**src/rtl/noise_ctrl_pkg.sv**
```systemverilog
// rtl/noise_ctrl_pkg.sv - shared types and constants for the noise window controller
package noise_ctrl_pkg;

  localparam int PIX_W = 8;

  typedef logic [PIX_W-1:0] pix_t;

  localparam pix_t PEPPER_VAL      = 8'd0;
  localparam pix_t SALT_VAL        = 8'd255;
  localparam pix_t DEFAULT_PAD_VAL = 8'd128;

  localparam int WIN_N = 9;
  localparam int TL = 0;
  localparam int T  = 1;
  localparam int TR = 2;
  localparam int L  = 3;
  localparam int C  = 4;
  localparam int R  = 5;
  localparam int BL = 6;
  localparam int B  = 7;
  localparam int BR = 8;

  typedef enum logic [2:0] {IDLE, PRIME, RUN, DRAIN, DONE} state_t;

endpackage

```
**src/rtl/noise_window_controller_line_delay.sv**
```systemverilog
// rtl/noise_window_controller_line_delay.sv - enabled pixel shift delay of DEPTH stages, reset-free storage
module line_delay
  import noise_ctrl_pkg::*;
#(
  parameter int DEPTH = 1
) (
  input  logic             clk,
  input  logic             en,
  input  logic [PIX_W-1:0] d,
  output logic [PIX_W-1:0] q
);

  logic [PIX_W-1:0] mem [DEPTH];

  always_ff @(posedge clk) begin
    if (en) begin
      mem[0] <= d;
      for (int i = 1; i < DEPTH; i++) begin
        mem[i] <= mem[i-1];
      end
    end
  end

  assign q = mem[DEPTH-1];

endmodule

```
**src/rtl/noise_window_controller.sv**
```systemverilog
// rtl/noise_window_controller.sv - 3x3 window sequencer with border padding and valid/ready flow control
// Optional pepper/salt pixel counters are built when NOISE_STATS_EN is defined.
module noise_window_controller
  import noise_ctrl_pkg::*;
#(
  parameter int   IMG_W   = 256,
  parameter int   IMG_H   = 256,
  parameter pix_t PAD_VAL = DEFAULT_PAD_VAL
) (
  input  logic                       clk,
  input  logic                       rst,
  input  logic                       start,
  input  logic                       s_valid,
  output logic                       s_ready,
  input  logic [PIX_W-1:0]           s_pix,
  output logic                       m_valid,
  input  logic                       m_ready,
  output logic [PIX_W-1:0]           X0,
  output logic [PIX_W-1:0]           X1,
  output logic [PIX_W-1:0]           X2,
  output logic [PIX_W-1:0]           X3,
  output logic [PIX_W-1:0]           X4,
  output logic [PIX_W-1:0]           X5,
  output logic [PIX_W-1:0]           X6,
  output logic [PIX_W-1:0]           X7,
  output logic [PIX_W-1:0]           X8,
  output logic [$clog2(IMG_H)-1:0]   m_row,
  output logic [$clog2(IMG_W)-1:0]   m_col,
  output logic                       m_last,
  output logic                       busy,
  output logic                       frame_done
`ifdef NOISE_STATS_EN
  ,
  output logic [$clog2(IMG_W*IMG_H+1)-1:0] pepper_cnt,
  output logic [$clog2(IMG_W*IMG_H+1)-1:0] salt_cnt
`endif
);

  localparam int NPIX  = IMG_W * IMG_H;
  localparam int ROW_W = $clog2(IMG_H);
  localparam int COL_W = $clog2(IMG_W);
  localparam int CNT_W = $clog2(NPIX);
  localparam int DRN_W = $clog2(IMG_W + 2);

  localparam logic [CNT_W-1:0] PRIME_LAST = CNT_W'(IMG_W);
  localparam logic [CNT_W-1:0] FRAME_LAST = CNT_W'(NPIX - 1);
  localparam logic [DRN_W-1:0] DRAIN_N    = DRN_W'(IMG_W + 1);
  localparam logic [ROW_W-1:0] ROW_LAST   = ROW_W'(IMG_H - 1);
  localparam logic [COL_W-1:0] COL_LAST   = COL_W'(IMG_W - 1);

  state_t state, state_nxt;

  logic [CNT_W-1:0] pix_cnt;
  logic [DRN_W-1:0] drain_cnt;
  logic [ROW_W-1:0] ctr_row;
  logic [COL_W-1:0] ctr_col;
  logic             accept;
  logic             shift;
  logic             emit;
  pix_t             in_pix;

  // Tap registers; each row's three taps are seen before the shift, so the
  // incoming pixel itself is the bottom-right tap.
  pix_t bot0, bot1;
  pix_t mid0, mid1, mid2;
  pix_t top0, top1, top2;
  pix_t ld_a_q, ld_b_q;

  pix_t win_raw  [WIN_N];
  pix_t win_mask [WIN_N];
  pix_t win_q    [WIN_N];

  always_comb begin
    state_nxt  = state;
    s_ready    = 1'b0;
    busy       = 1'b1;
    frame_done = 1'b0;
    accept     = 1'b0;
    shift      = 1'b0;
    emit       = 1'b0;
    case (state)
      IDLE: begin
        busy = 1'b0;
        if (start) state_nxt = PRIME;
      end
      PRIME: begin
        s_ready = 1'b1;
        accept  = s_valid;
        shift   = accept;
        if (accept && pix_cnt == PRIME_LAST) state_nxt = RUN;
      end
      RUN: begin
        s_ready = !m_valid || m_ready;
        accept  = s_valid && s_ready;
        shift   = accept;
        emit    = accept;
        if (accept && pix_cnt == FRAME_LAST) state_nxt = DRAIN;
      end
      DRAIN: begin
        shift = (drain_cnt != DRAIN_N) && (!m_valid || m_ready);
        emit  = shift;
        if (m_valid && m_ready && m_last) state_nxt = DONE;
      end
      DONE: begin
        frame_done = 1'b1;
        state_nxt  = IDLE;
      end
      default: state_nxt = IDLE;
    endcase
  end

  assign in_pix = (state == DRAIN) ? PAD_VAL : s_pix;

  always_ff @(posedge clk) begin
    if (rst) begin
      state     <= IDLE;
      pix_cnt   <= '0;
      drain_cnt <= '0;
      ctr_row   <= '0;
      ctr_col   <= '0;
    end else begin
      state <= state_nxt;
      if (state == IDLE && start) begin
        pix_cnt   <= '0;
        drain_cnt <= '0;
        ctr_row   <= '0;
        ctr_col   <= '0;
      end
      if (accept) pix_cnt <= pix_cnt + 1'b1;
      if (state == DRAIN && shift) drain_cnt <= drain_cnt + 1'b1;
      if (emit) begin
        if (ctr_col == COL_LAST) begin
          ctr_col <= '0;
          ctr_row <= ctr_row + 1'b1;
        end else begin
          ctr_col <= ctr_col + 1'b1;
        end
      end
    end
  end

  always_ff @(posedge clk) begin
    if (shift) begin
      bot0 <= in_pix;
      bot1 <= bot0;
      mid0 <= ld_a_q;
      mid1 <= mid0;
      mid2 <= mid1;
      top0 <= ld_b_q;
      top1 <= top0;
      top2 <= top1;
    end
  end

  line_delay #(.DEPTH(IMG_W - 3)) u_line_a (
    .clk (clk),
    .en  (shift),
    .d   (bot1),
    .q   (ld_a_q)
  );

  line_delay #(.DEPTH(IMG_W - 3)) u_line_b (
    .clk (clk),
    .en  (shift),
    .d   (mid2),
    .q   (ld_b_q)
  );

  always_comb begin
    win_raw[TL] = top2;
    win_raw[T]  = top1;
    win_raw[TR] = top0;
    win_raw[L]  = mid2;
    win_raw[C]  = mid1;
    win_raw[R]  = mid0;
    win_raw[BL] = bot1;
    win_raw[B]  = bot0;
    win_raw[BR] = in_pix;
    win_mask = win_raw;
    if (ctr_row == '0) begin
      win_mask[TL] = PAD_VAL;
      win_mask[T]  = PAD_VAL;
      win_mask[TR] = PAD_VAL;
    end
    if (ctr_row == ROW_LAST) begin
      win_mask[BL] = PAD_VAL;
      win_mask[B]  = PAD_VAL;
      win_mask[BR] = PAD_VAL;
    end
    if (ctr_col == '0) begin
      win_mask[TL] = PAD_VAL;
      win_mask[L]  = PAD_VAL;
      win_mask[BL] = PAD_VAL;
    end
    if (ctr_col == COL_LAST) begin
      win_mask[TR] = PAD_VAL;
      win_mask[R]  = PAD_VAL;
      win_mask[BR] = PAD_VAL;
    end
  end

  always_ff @(posedge clk) begin
    if (rst) begin
      m_valid <= 1'b0;
      m_last  <= 1'b0;
      m_row   <= '0;
      m_col   <= '0;
      for (int i = 0; i < WIN_N; i++) win_q[i] <= '0;
    end else if (emit) begin
      m_valid <= 1'b1;
      m_last  <= (ctr_row == ROW_LAST) && (ctr_col == COL_LAST);
      m_row   <= ctr_row;
      m_col   <= ctr_col;
      win_q   <= win_mask;
    end else if (m_ready) begin
      m_valid <= 1'b0;
    end
  end

  assign X0 = win_q[TL];
  assign X1 = win_q[T];
  assign X2 = win_q[TR];
  assign X3 = win_q[L];
  assign X4 = win_q[C];
  assign X5 = win_q[R];
  assign X6 = win_q[BL];
  assign X7 = win_q[B];
  assign X8 = win_q[BR];

`ifdef NOISE_STATS_EN
  localparam int STAT_W = $clog2(NPIX + 1);

  logic [STAT_W-1:0] pep_acc;
  logic [STAT_W-1:0] salt_acc;

  // Running counts become visible only at frame end, so a reader never sees a partial frame.
  always_ff @(posedge clk) begin
    if (rst) begin
      pep_acc    <= '0;
      salt_acc   <= '0;
      pepper_cnt <= '0;
      salt_cnt   <= '0;
    end else begin
      if (state == IDLE && start) begin
        pep_acc  <= '0;
        salt_acc <= '0;
      end else if (accept) begin
        if (s_pix == PEPPER_VAL) pep_acc <= pep_acc + 1'b1;
        if (s_pix == SALT_VAL) salt_acc <= salt_acc + 1'b1;
      end
      if (state == DONE) begin
        pepper_cnt <= pep_acc;
        salt_cnt   <= salt_acc;
      end
    end
  end
`endif

endmodule
```
**config.mk**
```make
export PLATFORM = asap7
export DESIGN_NAME = noise_window_controller
export DESIGN_NICKNAME = d
export VERILOG_FILES = /design/src/rtl/noise_ctrl_pkg.sv /design/src/rtl/noise_window_controller_line_delay.sv /design/src/rtl/noise_window_controller.sv
export SDC_FILE = /design/constraint.sdc
export NUM_CORES = 2
export LEC_CHECK = 0
export BUFFER_PORTS_ARGS = -buffer_cell BUFx2_ASAP7_75t_R
export CAP_MARGIN = 20
export CORE_ASPECT_RATIO = 0.9
export CORE_UTILIZATION = 36
export CORNER = TC
export DETAILED_ROUTE_END_ITERATION = 6
export HOLD_SLACK_MARGIN = 5.0
export PLACE_DENSITY = 0.61
export SYNTH_ARGS = -nofsm -noshare
export SYNTH_HDL_FRONTEND = slang
export SYNTH_HIERARCHICAL = 1
export SYNTH_MINIMUM_KEEP_SIZE = 0
export SYNTH_SLANG_ARGS = --single-unit
```
**constraint.sdc**
```tcl
# times in ps, capacitances in fF
create_clock -name clk -period 402 [get_ports clk]
set_clock_uncertainty 10 [all_clocks]
set_input_delay 20.1 -clock clk [delete_from_list [all_inputs] [get_ports clk]]
set_output_delay 20.1 -clock clk [all_outputs]
set_load 2 [all_outputs]
```
After elaboration in Yosys (flattened, before gate mapping):

Memory sizes are Yosys's and may differ from the RTL's. A register that Yosys moved wholly into a read port is not among the register bits.
Index checks and enable logic that the tools add are counted.

* memories kept: 2
* register bits after elaboration: 182
* RAM bits: 4048
* output and inout bits: 93

Memories
* u_line_a.mem: words 253, bits a word 8, read ports 253, clocked after memory_dff 1, wr ports 253, RTL line noise_window_controller_line_delay.sv:13 `logic [PIX_W-1:0] mem [DEPTH];`
* u_line_b.mem: words 253, bits a word 8, read ports 253, clocked after memory_dff 1, wr ports 253, RTL line noise_window_controller_line_delay.sv:13

* reduce and logical (&&, ||, !) cells: 19
* muxes and demuxes: 34
* equal/unequal tests: 13
* add/sub/neg operators: 4

Operators with widths (count)
* 2-to-1 mux 8 bit: 13
* 2-to-1 mux 24 bit: 2
* 2-to-1 mux 16 bit: 2
* 2-to-1 mux 9 bit: 2
* adder 16 x 1 -> 16 bit, second input constant: 1
* adder 8 x 1 -> 8 bit, second input constant: 2
* equality test 16 bit, second input constant: 1
* equality test 16 x 9 -> 1 bit, second input constant: 1
* equality test 8 bit, second input constant: 2
* logical NOT 8 bit: 2
* 2-to-1 mux 3 bit: 4
* one-hot mux 3 bit (4 select lines): 1
* adder 9 x 1 -> 9 bit, second input constant: 1
* logical AND 1 bit: 9
* != test 9 bit, second input constant: 1
* != test 2 bit, second input constant: 4
* nonzero test 2 bit: 4
* equality test 3 x 2 -> 1 bit, second input constant: 2
* 2-to-1 mux 1 bit: 6
* one-hot mux 1 bit (2 select lines): 3
* AND reduction 4 bit: 1
* equality test 3 x 1 -> 1 bit, second input constant: 1
* equality test 3 bit, second input constant: 1
* logical NOT 3 bit: 1
* 3 further kinds: 3

Depth between registers and ports, before layout:

* depth after elaboration: 6
* depth in mapped cells: 15

Hierarchy:

Netlist, hierarchy kept.

Modules (own cells, without submodules)
* line_delay: area each 1127.165 sq um, cells each 8546, times used 2
* noise_window_controller: area each 128.654 sq um, cells each 1000, times used 1

Worst setup path before layout:

Ideal clock, no wire load.

* kind: register to register
* start: register m_valid
* end: memory u_line_a.mem[125][2] (netlist: u_line_a/mem[0][1002])
* setup slack: -24.1 ps
* path buffers: 6
* clock period less this slack: 426.1 ps
* stages on the path, launching flop included: 13
* arrival: 398.7 ps
* cell sequence: DFFHQNx1 -> NOR2x2 -> OR4x2 -> AO21x1 -> AND2x4 -> INVx2 -> BUFx6f -> BUFx3 -> BUFx6f -> BUFx6f -> BUFx3 -> BUFx3 -> OA21x2

RTL lines
* from (decl): RTL line noise_window_controller.sv:16 `output logic m_valid,`
* from (signal assigned): RTL line noise_window_controller.sv:204 `m_valid <= 1'b0;`
* from (signal assigned): RTL line noise_window_controller.sv:210 `m_valid <= 1'b1;`
* from (signal assigned): RTL line noise_window_controller.sv:216 `m_valid <= 1'b0;`
* to (decl): RTL line noise_window_controller_line_delay.sv:13

==> run summary <==
Slew at the pin closest to its max-slew limit = 215 ps
Starting density of the core = 36.1%
H-tree depth = 4
Num ports = 106
# placed instances = 18,700
CP cell instances = NOR2x2, OR4x2, AO21x2, AND2x4, INVx11, BUFx12f, BUFx24, OA21x2
End of the worst register-to-register path = u_line_b/mem[1][125]
R2r startpoint = m_valid
Die ar. = 0.00695 mm²
DIE WIDTH = 87.8 µm
Worst Setup Path Type = flip-flop to flip-flop
Vias/cell = 5.97
Mapped Avg Cell Area = 0.132 µm²
Rows = 285
Cell Count, Final, Fillers Out = 19,200
NumNets Final = 18,100
Worst reg2reg setup slack = -19 ps
Netlist cell types = 39
Share of layout cells above drive strength 1 = 28.9%
Worst Path Max Fanout = 88
Total Routing Usage GR = 4.47%
Post-synth design cell area = 0.00238 mm²
CTS root buf = BUFx24
Die Span Y = 79.2 µm
Layout area overhead = 4.46%
Max Root-Sink Buffers = 4
Post-Synthesis Cells = 18,100
Crit path capture type = flip-flop
GPL Wtd Cong = 0.527
Synthesized Nets = 18,100
Post-DP HPWL = 15,100 µm
Commonest non-fill, non-tap cell in the layout = DFFHQNx1
Largest net degree at the start of global routing = 94
Setup ws final = -19.2 ps
Area contributors post-synth = DFFHQNx1, OA21x2, NAND2x1
ANT nets after route = 0
Routed via count = 115,000
Initial DRC count = 2,754
CTS tree = done
Diode count = 0
CP max-delay cell = DFFHQNx1
Worst Hold Path EP = top2[5]
Max transition margin = 32.7%
Hold Path Stages = 1
Worst path arrival time = 529 ps
CTS Sinks = 4,246
LEAKAGE = 2.46 µW
Synth top area share = 52.0%
# setup viols final = 248
Setup crit start = m_valid
Top_reg_cell synth = DFFHQNx1
Status = finished, violations left
Synth Register Bits = 4,246
RSZ-0062 raised after global routing = true
Sequential fraction of the synthesis area = 52.0%
Most frequent cells in the layout = DFFHQNx1, INVx1, OA21x2
Vias in the first global route = 107,000
TritonCTS Buffers = 219
Period utilisation layout = 105%
Peak supply drop = 0.00652 V
Min-Delay Path Class = flip-flop to flip-flop
First-pass GRT wire length = 45,700 µm
Total congestion overflow = 0
Failing checks = negative setup slack
Hold_sp = top1[5]
Clock slew at reported path FFs = 19 ps
Hold violation total from the final report = 0
WP data required = 510 ps
Ys async rst share = 0%
Pins Over Slew Limit = 0
Worst r2r path cells = 8
Port bufs = 105
Fillers = 29,200
Design Power = 41,200 µW
Biggest area consumer among synthesized cells = DFFHQNx1
Area of the core = 0.00659 mm²
Synth warnings = 36
TNS Setup = -821 ps
DRC viols = 0
Power Density = 16,600 mW/mm²
DR WL/cell = 1.37 µm
Max_cap viols = 0
Skew-Pair Late Insertion Delay = 141 ps
WL final = 26,300 µm
First-pass DRT Iterations = 4
Fmax = 2.37 GHz
Worst path max stage delay = 70 ps
Fin crit period = 421 ps
CP startpoint kind = flip-flop
-- cells in the mapped netlist (2+ instances only) --
master / number
AND2x2: 9
BUFx4f: 3
AOI21x1: 71
BUFx3: 439
OA211x2: 34
AND4x1: 8
OR4x1: 17
OAI21x1: 21
XNOR2x2: 2
OR5x1: 3
NOR3x1: 2
BUFx12f: 240
BUFx2: 139
OAI22x1: 2
OR2x2: 6
AND2x4: 3
NOR2x1: 54
DFFHQNx1: 4246
BUFx6f: 171
AO32x1: 8
NAND2x1: 4069
AO21x1: 65
AOI211x1: 9
AND3x1: 77
OA21x2: 4076
INVx1: 4179
AND5x1: 15
OR3x1: 113
-- metrics by stage --
step                instance area [µm²]  setup slack, ps  utilization [%]  hold slack, ps
floorplan                          2390            0.487                -            28.6
global placement                   2340            -5.10             35.5            45.8
detailed placement                 2340            -4.11             35.5            46.5
CTS                                2480            -1.61             37.6            6.58
global route                       2490            -29.7             37.7            36.7
finish                             2490            -19.2             37.7            41.6
-- critical path: cells and delay by family (launching register included) --
family / cells / cell delay, ps
flops: 1 / 70
compound gates: 2 / 80
simple gates: 3 / 89
buf+inv: 3 / 66
-- sequential cells by signal, indices dropped and copies added (netlist names), 9 cells and up --
register and cells:
u_line_b/mem 2024, drain_cnt 9, pix_cnt 16, u_line_a/mem 2024
-- where the power goes --
group          switching (µW)  internal [µW]  leakage [µW]  total (µW)
Sequential               1510          16800         0.921       18300
Combinational            6800           5350          1.35       12100
Clock                    4300           6480         0.191       10800
Total                   12600          28600          2.46       41200
-- cell type report --
class / instances / area [µm²] / share of cell area (%)
clock buffers: 351 / 116 / 4.68
clock inverters: 46 / 6.11 / 0.245
inverters: 4180 / 183 / 7.35
multi-input cells: 8674 / 826 / 33.2
flip-flops and latches: 4246 / 1240 / 49.7
well taps: 1000 / 29.2 / 1.17
repair buffers: 722 / 90.8 / 3.65
-- metal layers --
metal	wire length (µm)	share of wire [%]	vias to the layer above	global-route usage (%)
M1	-	-	53800	-
M2	13600	52	59000	12.3
M3	10900	41	1440	7.95
M4	1220	4.6	409	1.02
M5	602	2.3	0	0.766
M6	0	0	0	0
M7	0	0	-	0
-- repair_timing --
item                                   4_1_cts  5_1_grt
gates cloned                                 2       17
endpoints found under the hold margin      192        0
hold buffers                               126        0
resized for setup                           40      100
setup endpoints to repair                  844     1348
setup buffers                                3       23
pin swaps                                   11       25
-- how the worst max path moves through the flow --
stage | slack [ps] | endpoint | cells past startpoint
global placement | -5 | u_line_b/mem[0][376] | 9
global route | -30 | u_line_b/mem[1][146] | 8
detailed placement | -4 | u_line_b/mem[0][491] | 9
CTS | -2 | u_line_b/mem[1][146] | 8
floorplan | 0.5 | u_line_a/mem[1][293] | 12
finish | -19 | u_line_b/mem[1][125] | 8
-- kinds of logic after synthesis --
group,Yosys count,share of synthesized area (%)
simple gates,4382,16.2
flops,4246,52.0
compound gates,4290,18.5
xor+xnor,2,0.0135
buf+inv,5172,13.4
Power figures use the tool's default switching activity.
